$ cat src/rtl/cic_dac_out.sv
// CIC output stage: round/shift/saturate, FIFO, MSB-first SPI DAC serializer.
// Optional CIC_DAC_SATCNT_EN adds a saturating 16-bit sat_cnt output.
module cic_dac_out #(
  parameter int Win    = 16,
  parameter int Wg     = 22,
  parameter int Wout   = 16,
  parameter int SHIFT  = 6,
  parameter int DEPTH  = 4,
  parameter int CLKDIV = 2
) (
  input  logic                    clk,
  input  logic                    rst,
  input  logic signed [Win+Wg-1:0] i_data,
  input  logic                    val_in,
  output logic                    sclk,
  output logic                    cs_n,
  output logic                    sdo,
  output logic                    busy,
  output logic                    sat,
  output logic                    ovf
`ifdef CIC_DAC_SATCNT_EN
  ,
  output logic [15:0]             sat_cnt
`endif
);

  localparam int W  = Win + Wg;
  localparam int AW = $clog2(DEPTH);
  localparam int CW = $clog2(DEPTH + 1);
  localparam int BW = $clog2(Wout);
  localparam int DW = $clog2(2 * CLKDIV + 1);

  localparam logic signed [W:0] ONE  = 1;
  localparam logic signed [W:0] RND  =
    (SHIFT > 0) ? (ONE <<< ((SHIFT > 0) ? SHIFT - 1 : 0)) : '0;
  localparam logic signed [W:0] MAXV = (ONE <<< (Wout - 1)) - ONE;
  localparam logic signed [W:0] MINV = -MAXV - ONE;

  typedef enum logic [1:0] {S_IDLE, S_SHIFT, S_GAP} state_t;

  // One extra bit so the rounding add cannot wrap.
  logic signed [W:0] ext_d, sum_d, r_d;
  logic              hi_d, lo_d;
  logic [Wout-1:0]   word_d;

  assign ext_d = {i_data[W-1], i_data};
  assign sum_d = ext_d + RND;
  assign r_d   = sum_d >>> SHIFT;
  assign hi_d  = r_d > MAXV;
  assign lo_d  = r_d < MINV;

  always_comb begin
    word_d = r_d[Wout-1:0];
    if (hi_d)      word_d = {1'b0, {(Wout-1){1'b1}}};
    else if (lo_d) word_d = {1'b1, {(Wout-1){1'b0}}};
  end

  logic            s1_val_q, sat_q;
  logic [Wout-1:0] s1_word_q;

  always_ff @(posedge clk) begin
    if (rst) begin
      s1_val_q <= 1'b0;
      sat_q    <= 1'b0;
    end else begin
      s1_val_q <= val_in;
      sat_q    <= val_in & (hi_d | lo_d);
    end
    if (val_in) s1_word_q <= word_d;
  end

  logic [Wout-1:0] mem_q [DEPTH];
  logic [AW-1:0]   wr_q, rd_q;
  logic [CW-1:0]   cnt_q;
  logic            ovf_q;
  state_t          state_q;
  logic            push, pop, full, wr_en;

  assign push  = s1_val_q;
  assign pop   = (state_q == S_IDLE) && (cnt_q != '0);
  assign full  = cnt_q == CW'(DEPTH);
  assign wr_en = push && (!full || pop);

  always_ff @(posedge clk) begin
    if (wr_en) mem_q[wr_q] <= s1_word_q;
  end

  always_ff @(posedge clk) begin
    if (rst) begin
      wr_q  <= '0;
      rd_q  <= '0;
      cnt_q <= '0;
      ovf_q <= 1'b0;
    end else begin
      if (wr_en) wr_q <= wr_q + AW'(1);
      if (pop)   rd_q <= rd_q + AW'(1);
      if (push && full && !pop) ovf_q <= 1'b1;
      if (wr_en && !pop)      cnt_q <= cnt_q + CW'(1);
      else if (!wr_en && pop) cnt_q <= cnt_q - CW'(1);
    end
  end

  logic            sclk_q, cs_n_q, sdo_q;
  logic [Wout-1:0] sr_q;
  logic [BW-1:0]   bit_q;
  logic [DW-1:0]   div_q;

  always_ff @(posedge clk) begin
    if (rst) begin
      state_q <= S_IDLE;
      sclk_q  <= 1'b0;
      cs_n_q  <= 1'b1;
      sdo_q   <= 1'b0;
      sr_q    <= '0;
      bit_q   <= '0;
      div_q   <= '0;
    end else begin
      unique case (state_q)
        S_IDLE: begin
          if (pop) begin
            sr_q    <= mem_q[rd_q];
            sdo_q   <= mem_q[rd_q][Wout-1];
            cs_n_q  <= 1'b0;
            sclk_q  <= 1'b0;
            bit_q   <= BW'(Wout - 1);
            div_q   <= '0;
            state_q <= S_SHIFT;
          end
        end
        S_SHIFT: begin
          if (div_q == DW'(CLKDIV - 1)) begin
            div_q <= '0;
            if (!sclk_q) begin
              sclk_q <= 1'b1;
            end else begin
              sclk_q <= 1'b0;
              if (bit_q == '0) begin
                cs_n_q  <= 1'b1;
                sdo_q   <= 1'b0;
                state_q <= S_GAP;
              end else begin
                bit_q <= bit_q - BW'(1);
                sr_q  <= sr_q << 1;
                sdo_q <= sr_q[Wout-2];
              end
            end
          end else begin
            div_q <= div_q + DW'(1);
          end
        end
        S_GAP: begin
          if (div_q == DW'(2 * CLKDIV - 1)) begin
            div_q   <= '0;
            state_q <= S_IDLE;
          end else begin
            div_q <= div_q + DW'(1);
          end
        end
        default: state_q <= S_IDLE;
      endcase
    end
  end

`ifdef CIC_DAC_SATCNT_EN
  logic [15:0] sat_cnt_q;

  always_ff @(posedge clk) begin
    if (rst)                              sat_cnt_q <= '0;
    else if (sat_q && sat_cnt_q != '1)    sat_cnt_q <= sat_cnt_q + 16'd1;
  end

  assign sat_cnt = sat_cnt_q;
`endif

  assign sclk = sclk_q;
  assign cs_n = cs_n_q;
  assign sdo  = sdo_q;
  assign sat  = sat_q;
  assign ovf  = ovf_q;
  assign busy = (state_q != S_IDLE) | (cnt_q != '0);

endmodule
$ cat config.mk
export PLATFORM = asap7
export DESIGN_NAME = cic_dac_out
export DESIGN_NICKNAME = d
export VERILOG_FILES = /design/src/rtl/cic_dac_out.sv
export SDC_FILE = /design/constraint.sdc
export NUM_CORES = 1
export LEC_CHECK = 0
export ABC_AREA = 1
export BUFFER_PORTS_ARGS = -buffer_cell BUFx4_ASAP7_75t_R
export CAP_MARGIN = 20
export CORE_MARGIN = 1.2
export CORE_UTILIZATION = 25
export CORNER = BC
export CTS_CLUSTER_SIZE = 40
export DETAILED_ROUTE_END_ITERATION = 7
export MAX_ROUTING_LAYER = M5
export PLACE_DENSITY = 0.48
export SETUP_SLACK_MARGIN = 20.0
export SLEW_MARGIN = 10
export SYNTH_ARGS = -nofsm -noshare
export SYNTH_HDL_FRONTEND = slang
export SYNTH_SLANG_ARGS = --single-unit
$ cat constraint.sdc
# times in ps, capacitances in fF
create_clock -name clk -period 450 [get_ports clk]
set_input_delay 135 -clock clk [delete_from_list [all_inputs] [get_ports clk]]
set_output_delay 135 -clock clk [all_outputs]
set_load 2 [all_outputs]
Word-level counts from Yosys, hierarchy flattened
Memory sizes are Yosys's and may differ from the RTL's. A register that Yosys moved wholly into a read port is not among the register bits.
Cells that the tools add are included.
{"block": "totals", "word_cells": 101, "mem_bits_rw": 64, "out_inout_bits": 6, "in_bits": 41, "ff_bits": 53, "memories": 1}
{"memory": "mem_q", "depth": 4, "word_bits": 16, "rd": 1, "rd_ports_with_merged_regs": 1, "write_ports": 1, "line": "72", "source": "logic [Wout-1:0] mem_q [DEPTH];"}
{"block": "classes", "mux": 40, "n_eq_ne": 11, "reduce_logical": 23, "add_sub_neg": 7, "bitwise": 3, "n_lt_le_gt_ge": 2}
{"operator": "$mux 15", "n": 4}
{"operator": "$add 38x7->39 const B", "n": 1}
{"operator": "$gt 33x16->1 const B", "n": 1}
{"operator": "$lt 33x16->1 const B", "n": 1}
{"operator": "$pmux 15 s2", "n": 1}
{"operator": "$mux 16", "n": 1}
{"operator": "$mux 4", "n": 4}
{"operator": "$mux 3", "n": 5}
{"operator": "$reduce_and 5->1", "n": 3}
{"operator": "$mux 2", "n": 7}
{"operator": "$mux 1", "n": 12}
{"operator": "$ne 2x2->1 const B", "n": 6}
{"operator": "$pmux 3 s3", "n": 1}
{"operator": "$pmux 4 s2", "n": 1}
{"operator": "$add 3x1->3 const B", "n": 2}
{"operator": "$logic_and 1x1->1", "n": 6}
{"operator": "$pmux 1 s2", "n": 3}
{"operator": "$pmux 2 s3", "n": 1}
{"operator": "$reduce_bool 2->1", "n": 3}
{"operator": "$reduce_bool 3->1", "n": 2}
{"operator": "$add 2x1->2 const B", "n": 2}
{"operator": "$logic_not 4->1", "n": 1}
{"operator": "$reduce_and 4->1", "n": 1}
{"operator": "$sub 4x1->4 const B", "n": 1}
{"operator": "other kinds (13)", "n": 16}

Depth between registers and ports, before layout
Gate-level depths: netlist of the first run.
{"block": "logic_depth", "depth_word": 8, "mapped_depth": 15, "depth_no_buf": 13}

Least setup slack after synthesis of the first run
Ideal clock, no wire load.
{"block": "synth_timing", "path_type": "input to register", "startpoint": "input port i_data[9]", "endpoint": "register s1_word_q[13]", "path_slack_ps": 96.9, "setup_time_ps": 15.0, "stages": 14, "t_arrival_ps": 338.1, "required_time_ps": 435.0, "cell_sequence": "BUFx6f -> NAND2x1 -> NOR2x2 -> NAND2x2 -> NOR2x2 -> NAND2x1 -> XNOR2x2 -> NOR2x1 -> NAND2x1 -> NOR2x1 -> NAND3x1 -> AOI21x1 -> BUFx6f -> AOI21x1"}
{"block": "synth_between", "elab_chain_cells": 3, "elab_cells_between_ends": 4, "cone_classes": "1 x add/sub; 2 x order compare; 1 x mux"}
{"element": "from (decl)", "line": "13", "source": "input logic signed [Win+Wg-1:0] i_data,"}
{"element": "$add 38x7->39 *", "line": "47", "source": "assign sum_d = ext_d + RND;"}
{"element": "$lt 33x16->1", "line": "50", "source": "assign lo_d = r_d < MINV;"}
{"element": "$mux 16", "line": "55", "source": "else if (lo_d) word_d = {1'b1, {(Wout-1){1'b0}}};"}
{"element": "to (signal assigned)", "line": "69", "source": "if (val_in) s1_word_q <= word_d;"}
{"element": "to (decl)", "line": "59", "source": "logic [Wout-1:0] s1_word_q;"}
Every way passes the cells marked *; elsewhere a longest branch is shown, timed or not.
A chain may end at the register's enable or synchronous reset.

Final worst setup path of the first run
{"block": "layout_timing", "startpoint": "input port i_data[5]", "endpoint": "register s1_word_q[2]"}
Same word-level chain as after synthesis.

==> impl_results.md, run 1 <==
- Net Count, Synth: 865
- Ant diodes: 0
- # port buffers: 41
- Hold bufs inserted after CTS: 0
- Resize count post-CTS: 0
- I/O pins: 47
- Sink Count: 119
- Final Slew Violations: 0
- TNS Setup: 0 ps
- Final hold violation count: 0
- Cells along the critical path: BUFx4 -> NAND2x2 -> NOR2x2 -> NAND2x2 -> NOR2x2 -> AND2x4 -> NOR2x2 -> NOR2x1 -> NAND2x1 -> NOR2x1 -> NAND3x1 -> AOI21x1 -> BUFx6f -> AOI21x1
- Post-DRT Antenna Nets: 0
- GRT Total Usage: 0.0630
- Final min period: 341 ps
- # setup viols final: 0
- Post-CTS setup buffers: 0
- TritonCTS Buffers: 17
- DP HPWL: 1390 um
- Die area: 493 um^2
- DRC: 0
- Fillers: 1,763
- Clock Path Buffers: 2
- Row Count: 72
- CTS tree: done
- DR vias/cell: 6.33
- WP data required: 498 ps
- Largest net degree at the start of global routing: 34
- Mapped Avg Cell Area: 0.119 um^2
- PD cells: 18,200 nW/um^2
- Final Instance Area: 110 um^2
- Total Wirelength: 1930 um
- Die width: 22.2 um
- Syn-to-layout area delta: 12.2%
- Mapped Cells: 824
- M4 global-route usage: 0.0145
- Root buf cell: BUFx4
- Worst-path fanout max: 8
- Max Freq: 2940 MHz
- Post-synthesis sequential area ratio: 0.354
- CP most frequent cell: NOR2x2
- Rel. slew slack: 0.400
- Leakage Power: 64.6 nW
- Overflow after GRT: 0
- Hold Path Class: flop to flop
- Worst-skew pair later-pin latency: 62 ps
- Routed wire per std cell: 1.90 um
- Initial Util: 0.255
- Grt M2 use: 0.119
- CP arrival: 388 ps
- Slowest cell on the critical path: AOI21x1
- Share of post-route cells with drive strength above 1: 0.188
- Placed instance area: 105 um^2
- Top Usage Layer GRT: M2
- Drt first pass iters: 3
- Most common cell after layout, fill and taps aside: AO21x1
- Clock-pin slew on the worst setup and hold paths: 10 ps
- Crit path kind: input pin to flop
- Final Cycle Share: 0.757
- H-tree Lvls: 4
- RSZ-0062 raised after global routing: no
- Vias in the first global route: 5,906
- RePlAce Congestion: 0.559
- Core area: 384 um^2
- Measured slew at the worst slew-check pin: 192 ps
- Cell Area, Synth: 98.1 um^2
- Peak supply drop: 5.81 mV
- Layout Nets: 900
- M3 usage: 0.0929
- Unique masters post-synth: 25
- Most frequent cells in the layout: 163 x AO21x1, 150 x NOR2x1, 119 x DFFHQNx1
- Outcome: completed
- CP peak stage delay: 30 ps
- Startpoint types: input pin
- CP Capture Type: flop
- Synth Warn #: 1
- DR vias: 6,429
- Max Cap Viol: 0
- 1st-iter DRT viols: 104
- Global-route wire length before repair: 3020 um
- Worst Clk Skew: 4.68 ps
- #FFs+latches synth: 119
- Die Y: 22.2 um
worst max-delay path: cells and delay by family:
kind,cells,cell delay [ps]
AOI/OAI and AO/OA,2,40
buffers and inverters,2,46
and+or+nand+nor,10,160
path summary, 6_finish.rpt:
kind | from | to | slack (ps) | cells after the start
hold reg to reg | sr_q[7] | sr_q[7] | 36 | 1
setup reg to reg | state_q[1] | bit_q[1] | 134 | 11
hold / removal | sr_q[7] | sr_q[7] | 36 | 1
setup / recovery | i_data[5] | s1_word_q[2] | 109 | 14
cells in the mapped netlist, drive strengths merged:
| master | number | area (um^2) |
|---|---|---|
| AO32 | 3 | 0.350 |
| AO21 | 163 | 14.3 |
| OAI21 | 10 | 1.17 |
| INV | 80 | 3.51 |
| DFFHQN | 119 | 34.7 |
| NAND2 | 108 | 9.74 |
| AND2 | 18 | 1.63 |
| NOR3 | 5 | 0.802 |
| AOI21 | 44 | 5.13 |
| OR3 | 3 | 0.262 |
| OA21 | 28 | 2.86 |
| OR5 | 1 | 0.117 |
| AND3 | 18 | 1.57 |
| XOR2 | 13 | 2.08 |
| NOR2 | 157 | 14.1 |
| XNOR2 | 7 | 1.12 |
| OA211 | 2 | 0.233 |
| NAND3 | 10 | 1.60 |
| BUF | 34 | 2.70 |
| OR2 | 1 | 0.0875 |
cells by family (layout without fill, tap and decap cells):
family                    Yosys count  after routing  share of synthesized area
and+or+nand+nor                   321            321                      0.305
buffers and inverters             114            162                     0.0633
AOI/OAI and AO/OA                 250            250                      0.245
DFF                               119            119                      0.354
xor gates and xnor gates           20             20                     0.0327
through the flow:
step / total power, mW / util / worst slack (ps) / instances / hold WS (ps)
after detailed placement: 1.55 / 0.272 / 44.5 / 984 / 36.0
final: 2.01 / 0.286 / 109 / 1016 / 36.0
after CTS: 2.02 / 0.286 / 108 / 1016 / 36.2
after floorplan: 1.44 / - / 96.9 / 824 / 34.8
after global routing: 2.08 / 0.286 / 101 / 1016 / 37.1
after global placement: 1.55 / 0.272 / 47.2 / 983 / 35.7
routing by layer:
metal,wire length [um],up-vias
M7,0,-
M1,-,2736
M5,24,0
M3,897,172
M6,0,0
M2,914,3496
M4,96,25
registers in the layout (all words and copies together) (netlist names), named ones only:
name / count
bit_q: 4
cnt_q: 3
cs_n: 1
div_q: 3
mem_q: 64
ovf: 1
push: 1
rd_q: 2
s1_word_q: 16
sat: 1
sclk: 1
sdo: 1
sr_q: 15
state_q: 2
wr_q: 2
where the power goes:
| part | leakage, nW | internal, mW | switching [mW] | total, mW |
|---|---|---|---|---|
| registers | 17.8 | 0.621 | 0.0889 | 0.710 |
| clock network | 4.87 | 0.306 | 0.170 | 0.476 |
| logic | 42.0 | 0.405 | 0.416 | 0.822 |
area by class of cell:
class | count | area, um^2 | share of cell area
inverter | 80 | 3.51 | 0.0319
multi-input combinational | 591 | 57.2 | 0.520
timing repair buffer | 50 | 5.09 | 0.0462
clock inverter | 4 | 0.321 | 0.00292
clock buffer | 28 | 5.03 | 0.0457
sequential | 119 | 34.7 | 0.315
tap | 144 | 4.20 | 0.0382
No activity file was read; power rests on OpenSTA's default activity.
==> run 2, diff against run 1 <==
--- a/config.mk
+++ b/config.mk
@@ -5,7 +5,7 @@
 export SDC_FILE = /design/constraint.sdc
 export NUM_CORES = 1
 export LEC_CHECK = 0
-export ABC_AREA = 1
+export ABC_AREA = 0
 export BUFFER_PORTS_ARGS = -buffer_cell BUFx4_ASAP7_75t_R
 export CAP_MARGIN = 20
 export CORE_MARGIN = 1.2
@@ -14,7 +14,7 @@
 export CTS_CLUSTER_SIZE = 40
 export DETAILED_ROUTE_END_ITERATION = 7
 export MAX_ROUTING_LAYER = M5
-export PLACE_DENSITY = 0.48
+export PLACE_DENSITY = 0.49
 export SETUP_SLACK_MARGIN = 20.0
 export SLEW_MARGIN = 10
 export SYNTH_ARGS = -nofsm -noshare
==> constraint.sdc (replaced) <==
# times in ps, capacitances in fF
create_clock -name clk -period 310 [get_ports clk]
set_input_delay 93 -clock clk [delete_from_list [all_inputs] [get_ports clk]]
set_output_delay 93 -clock clk [all_outputs]
set_load 2 [all_outputs]
==> impl_results.md, run 2 <==
- Outcome: completed (unchanged)
- Row Count: 71 (was 72)
- Share of post-route cells with drive strength above 1: 0.407 (was 0.188)
- Final Slew Violations: 0 (unchanged)
- Most common cell after layout, fill and taps aside: DFFHQNx1 (was AO21x1)
- Final min period: 287 ps
- # setup viols final: 0 (unchanged)
- Multi-input logic area: 54.1 um^2 (was 57.2 um^2)
- Worst-path fanout max: 4 (was 8)
- R2r worst-path depth: 8 (was 11)
- Die width: 21.9 um (was 22.2 um)
- Root buf cell: BUFx4 (unchanged)
- Yosys top cell by area: DFFHQNx1 (unchanged)
- CP arrival: 338 ps (was 388 ps)
- Largest net degree at the start of global routing: 49 (was 34)
- Most frequent cells in the layout: 118 x DFFHQNx1, 81 x NAND2x1, 71 x INVx1 (was 163 x AO21x1, 150 x NOR2x1, 119 x DFFHQNx1)
- H-tree Lvls: 4 (unchanged)
- Die Y: 21.9 um (was 22.2 um)
- # port buffers: 41 (unchanged)
- Max Freq: 3490 MHz
- Vias in the first global route: 5,935 (was 5,906)
- GRT Total Usage: 0.0626 (was 0.0630)
- Ant diodes: 0 (unchanged)
- DR vias/cell: 6.60 (was 6.33)
- Mapped Cells: 749 (was 824)
- Seq pwr share: 0.369 (was 0.354)
- Syn-to-layout area delta: 18.1% (was 12.2%)
- TritonCTS Buffers: 17 (unchanged)
- Int Pwr: 1.70 mW (was 1.33 mW)
- Layout Nets: 869 (was 900)
- I/O pins: 47 (unchanged)
- Top cells by area, synth: DFFHQNx1 36%, NAND2x1 7.5%, OA21x2 7.0% (was DFFHQNx1 35%, AO21x1 15%, NOR2x1 13%)
- PD cells: 21,700 nW/um^2 (was 18,200 nW/um^2)
- WP data required: 361 ps (was 498 ps)
- Most frequent cell after synthesis: DFFHQNx1 (was AO21x1)
- Final hold violation count: 0 (unchanged)
- Leakage Power: 75.1 nW (was 64.6 nW)
- Worst Clk Skew: 5.28 ps (was 4.68 ps)
- CP peak stage delay: 38 ps (was 30 ps)
- Net switching power: 0.735 mW (was 0.675 mW)
- Core area: 373 um^2 (was 384 um^2)
- Max Cap Viol: 0 (unchanged)
- Number of flip-flops in the largest register: 64 (unchanged)
- Drt first pass iters: 4 (was 3)
- Clock Path Buffers: 2 (unchanged)
- Cell Area, Synth: 95.2 um^2 (was 98.1 um^2)
- #FFs+latches synth: 119 (unchanged)
- Slowest cell on the critical path: OR5x1 (was AOI21x1)
- Hold Path Class: flop to flop (unchanged)
- CP Launch Point: i_data[24] (was i_data[5])
- Post-DRT Antenna Nets: 0 (unchanged)
- Crit path kind: input pin to flop (unchanged)
- Largest reg by FF count: mem_q (unchanged)
- Sink Count: 119 (unchanged)
- CP Capture Type: flop (unchanged)
- Global-route wire length before repair: 3000 um (was 3020 um)
- DP Worst Slack: -49.0 ps (was 44.5 ps)
- Cells along the critical path: BUFx4 -> AND5x2 -> AND4x2 -> AND4x1 -> XNOR2x2 -> OR3x1 -> OR5x1 -> OAI21x1 -> BUFx3 -> AO221x2 (was BUFx4 -> NAND2x2 -> NOR2x2 -> NAND2x2 -> NOR2x2 -> AND2x4 -> NOR2x2 -> NOR2x1 -> NAND2x1 -> NOR2x1 -> NAND3x1 -> AOI21x1 -> BUFx6f -> AOI21x1)
- Worst-skew pair later-pin latency: 63 ps (was 62 ps)
- Routed wire per std cell: 1.93 um (was 1.90 um)
- Switching Share: 0.302 (was 0.336)
- Die area: 480 um^2 (was 493 um^2)
- Yosys top cell area share: 0.364 (was 0.354)
- CTS tree: done (unchanged)
- CP endpoint: s1_word_q[0] (was s1_word_q[2])
- DRC: 0 (unchanged)
- RePlAce Congestion: 0.539 (was 0.559)
- Post-synth ARST share: 0 (unchanged)
- Initial Util: 0.256 (was 0.255)
- Clock-pin slew on the worst setup and hold paths: 11 ps (was 10 ps)
- Worst R2R Start: state_q[1] (unchanged)
- Unique masters post-synth: 31 (was 25)
- 1st-iter DRT viols: 146 (was 104)
- Net Count, Synth: 790 (was 865)
- Startpoint types: input pin (unchanged)
- Clock share of power: 0.303 (was 0.237)
- Synth Warn #: 1 (unchanged)
- DP HPWL: 1350 um (was 1390 um)
- RSZ-0062 raised after global routing: no (unchanged)
- Peak supply drop: 6.04 mV (was 5.81 mV)
- Measured slew at the worst slew-check pin: 95.6 ps (was 192 ps)
- Post-synth top cells: 119 x DFFHQNx1, 82 x NAND2x1, 71 x INVx1, 65 x OA21x2, 56 x AND3x1 (was 163 x AO21x1, 150 x NOR2x1, 119 x DFFHQNx1, 103 x NAND2x1, 79 x INVx1)
- Storage cell area: 34.7 um^2 (about the same)
- Post-synthesis sequential area ratio: 0.364 (was 0.354)
- Final hold slack: 37.6 ps (was 36.0 ps)
- Largest regs: mem_q x64, s1_word_q x16, sr_q x15 (unchanged)
- Final Cycle Share: 0.925
- Worst reg2reg path endpoint: mem_q[3][6] (was bit_q[1])
- Overflow after GRT: 0 (unchanged)
- DR vias: 6,489 (was 6,429)
- Post-CTS setup buffers: 0 (unchanged)
- Fillers: 1,714 (was 1,763)
- Top FF cell, synth: DFFHQNx1 (unchanged)
- Rel. slew slack: 0.701 (was 0.400)
- Post-route setup slack: 23.3 ps (was 109 ps)
- Reg-to-reg setup timing slack: 54 ps (was 134 ps)
- Logic pwr share: 0.328 (was 0.409)
- Total Wirelength: 1900 um (was 1930 um)
- Hold bufs inserted after CTS: 0 (unchanged)
- Mapped Avg Cell Area: 0.127 um^2 (was 0.119 um^2)
-- run 2: final cells by class --
type,count,area share
well taps,142,0.0368
inverters,71,0.0276
clock buffers,22,0.0425
flip-flops and latches,119,0.309
clock inverters,10,0.00856
repair buffers,108,0.0950
multi-input cells,511,0.481
-- run 2: worst min-delay path by stage --
stage	from	to	slack [ps]	depth (start not counted)
2_1_floorplan	mem_q[0][0]	mem_q[0][0]	37	1
3_3_place_gp	mem_q[0][5]	mem_q[0][5]	37	1
3_5_place_dp	mem_q[1][3]	mem_q[1][3]	38	1
4_1_cts	mem_q[0][14]	mem_q[0][14]	38	1
5_1_grt	mem_q[0][3]	mem_q[0][3]	39	1
6_report	mem_q[0][0]	mem_q[0][0]	38	1
-- run 2: routing by layer --
metal	vias to the layer above	part of all wire	GRT usage	wire [um]
M6	0	0	-	0
M3	202	0.48	0.0923	910
M7	-	0	-	0
M2	3526	0.45	0.117	860
M4	18	0.055	0.0153	104
M5	0	0.011	0.00975	20
M1	2743	-	-	-
-- run 2: per-stage QoR --
stage	area [um^2]	utilization	cells	total power [mW]	TNS (ps)
finish	112	0.302	983	2.44	0
global route	112	0.302	983	2.51	0
CTS	112	0.300	982	2.45	0
detailed placement	106	0.285	950	1.72	-739
global placement	106	0.285	950	1.71	-726
floorplan	95.4	-	749	1.59	-429
-- run 2: cells by family (layout without fill, tap and decap cells) --
group,count (synthesis),count (layout),share of synthesized area
AO/OA/AOI/OAI,188,188,0.224
XOR/XNOR,37,37,0.0628
buffers and inverters,119,211,0.0718
flip-flops,119,119,0.364
AND/OR/NAND/NOR,286,286,0.277
-- run 2: power by group through the flow --
stage | logic [mW] | registers (mW) | clock network, mW
floorplan | 0.690 | 0.899 | 0
CTS | 0.801 | 0.901 | 0.749
detailed placement | 0.799 | 0.918 | 0
global placement | 0.796 | 0.918 | 0
finish | 0.799 | 0.900 | 0.739
global route | 0.841 | 0.908 | 0.766
-- run 2: timing repair --
| action | in CTS | in global routing |
|---|---|---|
| pin swaps | 1 | 14 |
| setup endpoints to repair | 5 | 3 |
| cloned | 0 | 1 |
| gates resized for setup | 0 | 16 |
-- run 2: critical path, delay by kind of cell --
kind,cells,cell delay [ps]
AOI/OAI and AO/OA,2,40
and+or+nand+nor,5,142
buffers and inverters,2,34
xor gates and xnor gates,1,27
==> run 3, diff against run 2 <==
--- a/config.mk
+++ b/config.mk
@@ -11,6 +11,7 @@
 export CORE_MARGIN = 1.2
 export CORE_UTILIZATION = 25
 export CORNER = BC
+export CTS_BUF_LIST = BUFx2_ASAP7_75t_R BUFx4_ASAP7_75t_R BUFx8_ASAP7_75t_R
 export CTS_CLUSTER_SIZE = 40
 export DETAILED_ROUTE_END_ITERATION = 7
 export MAX_ROUTING_LAYER = M5
==> impl_results.md, run 3 (synthesized netlist as in run 2, its figures left out) <==
- Core area: 373 um^2 (unchanged)
- Outcome: completed (unchanged)
- Rel. slew slack: 0.701 (about the same)
- CP Capture Type: flop (unchanged)
- Row Count: 71 (unchanged)
- Final Instance Area: 111 um^2 (was 112 um^2)
- Layout Nets: 869 (unchanged)
- Worst Clk Skew: 4.45 ps (was 5.28 ps)
- Root buf cell: BUFx4 (unchanged)
- Hold Path Class: flop to flop (unchanged)
- Clock Path Buffers: 2 (unchanged)
- Drt first pass iters: 3 (was 4)
- DRC: 0 (unchanged)
- Ant diodes: 0 (unchanged)
- Most common cell after layout, fill and taps aside: DFFHQNx1 (unchanged)
- CP arrival: 338 ps (about the same)
- DP HPWL: 1350 um (unchanged)
- Largest net degree at the start of global routing: 49 (unchanged)
- Largest reg by FF count: mem_q (unchanged)
- Die Y: 21.9 um (unchanged)
- I/O pins: 47 (unchanged)
- Peak supply drop: 6.10 mV (was 6.04 mV)
- Die width: 21.9 um (unchanged)
- R2r worst-path depth: 8 (unchanged)
- Overflow after GRT: 0 (unchanged)
- Global-route wire length before repair: 3000 um (about the same)
- Leakage Power: 73.2 nW (was 75.1 nW)
- Hold Crit Depth: 1 (unchanged)
- Number of flip-flops in the largest register: 64 (unchanged)
- Sink Count: 119 (unchanged)
- Final Cycle Share: 0.936 (was 0.925)
- Most frequent cells in the layout: 118 x DFFHQNx1, 82 x NAND2x1, 71 x INVx1 (was 118 x DFFHQNx1, 81 x NAND2x1, 71 x INVx1)
- Reg-to-reg setup timing slack: 54 ps (about the same)
- Worst-path fanout max: 5 (was 4)
- Final hold violation count: 0 (unchanged)
- # port buffers: 41 (unchanged)
- Measured slew at the worst slew-check pin: 95.7 ps (was 95.6 ps)
- GRT Total Usage: 0.0626 (about the same)
- Max Freq: 3450 MHz (was 3490 MHz)
- Syn-to-layout area delta: 16.6% (was 18.1%)
- # setup viols final: 0 (unchanged)
- 1st-iter DRT viols: 184 (was 146)
- RePlAce Congestion: 0.539 (unchanged)
- Startpoint types: input pin (unchanged)
- Hold bufs inserted after CTS: 0 (unchanged)
- TritonCTS Buffers: 17 (unchanged)
- Worst-skew pair later-pin latency: 59 ps (was 63 ps)
- Vias in the first global route: 5,919 (was 5,935)
- H-tree Lvls: 4 (unchanged)
- CTS tree: done (unchanged)
- PD cells: 20,100 nW/um^2 (was 21,700 nW/um^2)
- RSZ-0062 raised after global routing: yes (was no)
- Core Util, Final: 0.298 (was 0.302)
- Placed instance area: 106 um^2 (unchanged)
- Share of post-route cells with drive strength above 1: 0.407 (unchanged)
- Routed wire per std cell: 1.93 um (about the same)
- DR vias: 6,484 (was 6,489)
- Clock-pin slew on the worst setup and hold paths: 13 ps (was 11 ps)
- Initial Util: 0.256 (unchanged)
- Largest regs: mem_q x64, s1_word_q x16, sr_q x15 (unchanged)
- Worst R2R Start: state_q[1] (unchanged)
- Crit path kind: input pin to flop (unchanged)
- Total Wirelength: 1900 um (about the same)
- Worst reg2reg path endpoint: mem_q[3][7] (was mem_q[3][6])
- WP data required: 358 ps (was 361 ps)
- Final min period: 290 ps (was 287 ps)
- Post-DRT Antenna Nets: 0 (unchanged)
- DR vias/cell: 6.60 (about the same)
- Worst hold start: mem_q[0][0] (unchanged)
- Die area: 480 um^2 (unchanged)
- Final Slew Violations: 0 (unchanged)
- Max Cap Viol: 0 (unchanged)
- Hold EP: mem_q[0][0] (unchanged)
==> run 3: cell count changes in the layout (fill, tap and decap cells not counted), moves of 2 or more <==
cell | before | now
BUFx10 | 16 | 0
INVx4 | 0 | 2
BUFx24 | 2 | 0
INVx2 | 0 | 2
BUFx8 | 0 | 16
BUFx12 | 2 | 0
==> run 3: stage by stage <==
step | TNS, ps | power (mW) | hold slack, ps | setup WS, ps | instances
5_1_grt | 0 | 2.31 | 38.5 | 16.6 | 983
6_report | 0 | 2.24 | 37.6 | 19.8 | 983
3_3_place_gp | -726 | 1.71 | 37.3 | -48.1 | 950
2_1_floorplan | -429 | 1.59 | 36.6 | -33.8 | 749
4_1_cts | 0 | 2.25 | 37.9 | 22.4 | 982
3_5_place_dp | -739 | 1.72 | 37.7 | -49.0 | 950
==> run 3: power by group <==
part / leakage (nW) / switching (mW) / internal (mW)
registers: 18.4 / 0.102 / 0.796
logic: 51.3 / 0.353 / 0.444
clock network: 3.50 / 0.267 / 0.274
total: 73.2 / 0.722 / 1.51
==> run 3: layout make-up <==
cell class / instances / area (um^2)
clock buffer: 18 / 2.97
clock inverter: 14 / 1.25
fill: 1726 / 262
inverter: 71 / 3.11
multi-input combinational: 511 / 54.2
sequential: 119 / 34.7
tap: 142 / 4.14
timing repair buffer: 108 / 10.7
==> run 3: worst max path at each step <==
| stage | from | to | slack [ps] |
|---|---|---|---|
| after floorplan | i_data[8] | s1_word_q[13] | -34 |
| after global placement | i_data[8] | s1_word_q[6] | -48 |
| after detailed placement | i_data[9] | s1_word_q[6] | -49 |
| after CTS | i_data[9] | s1_word_q[4] | 22 |
| after global routing | i_data[8] | s1_word_q[14] | 17 |
| final | i_data[7] | s1_word_q[14] | 20 |
==> run 3: what timing repair did <==
item,in CTS,in global routing
pin swaps,1,16
cloned,0,1
setup endpoints to repair,15,13
gates resized for setup,0,17
setup buffers,0,0
==> run 3: metal layers <==
layer	vias up	GRT usage	wire length, um	share of wire
M2	3539	0.117	870	0.46
M6	0	-	0	0
M4	16	0.0165	101	0.053
M3	185	0.0924	907	0.48
M7	-	-	0	0
M1	2744	-	-	-
M5	0	0.00875	17	0.0090
==> run 3: worst max-delay path, stage by stage <==
cell	delay [ps]
BUFx4f	10
BUFx3	13
AND4x1	25
AND4x1	23
AND4x1	27
XNOR2x2	27
OR3x1	20
OR5x1	38
OAI21x1	19
BUFx3	20
AO221x2	21
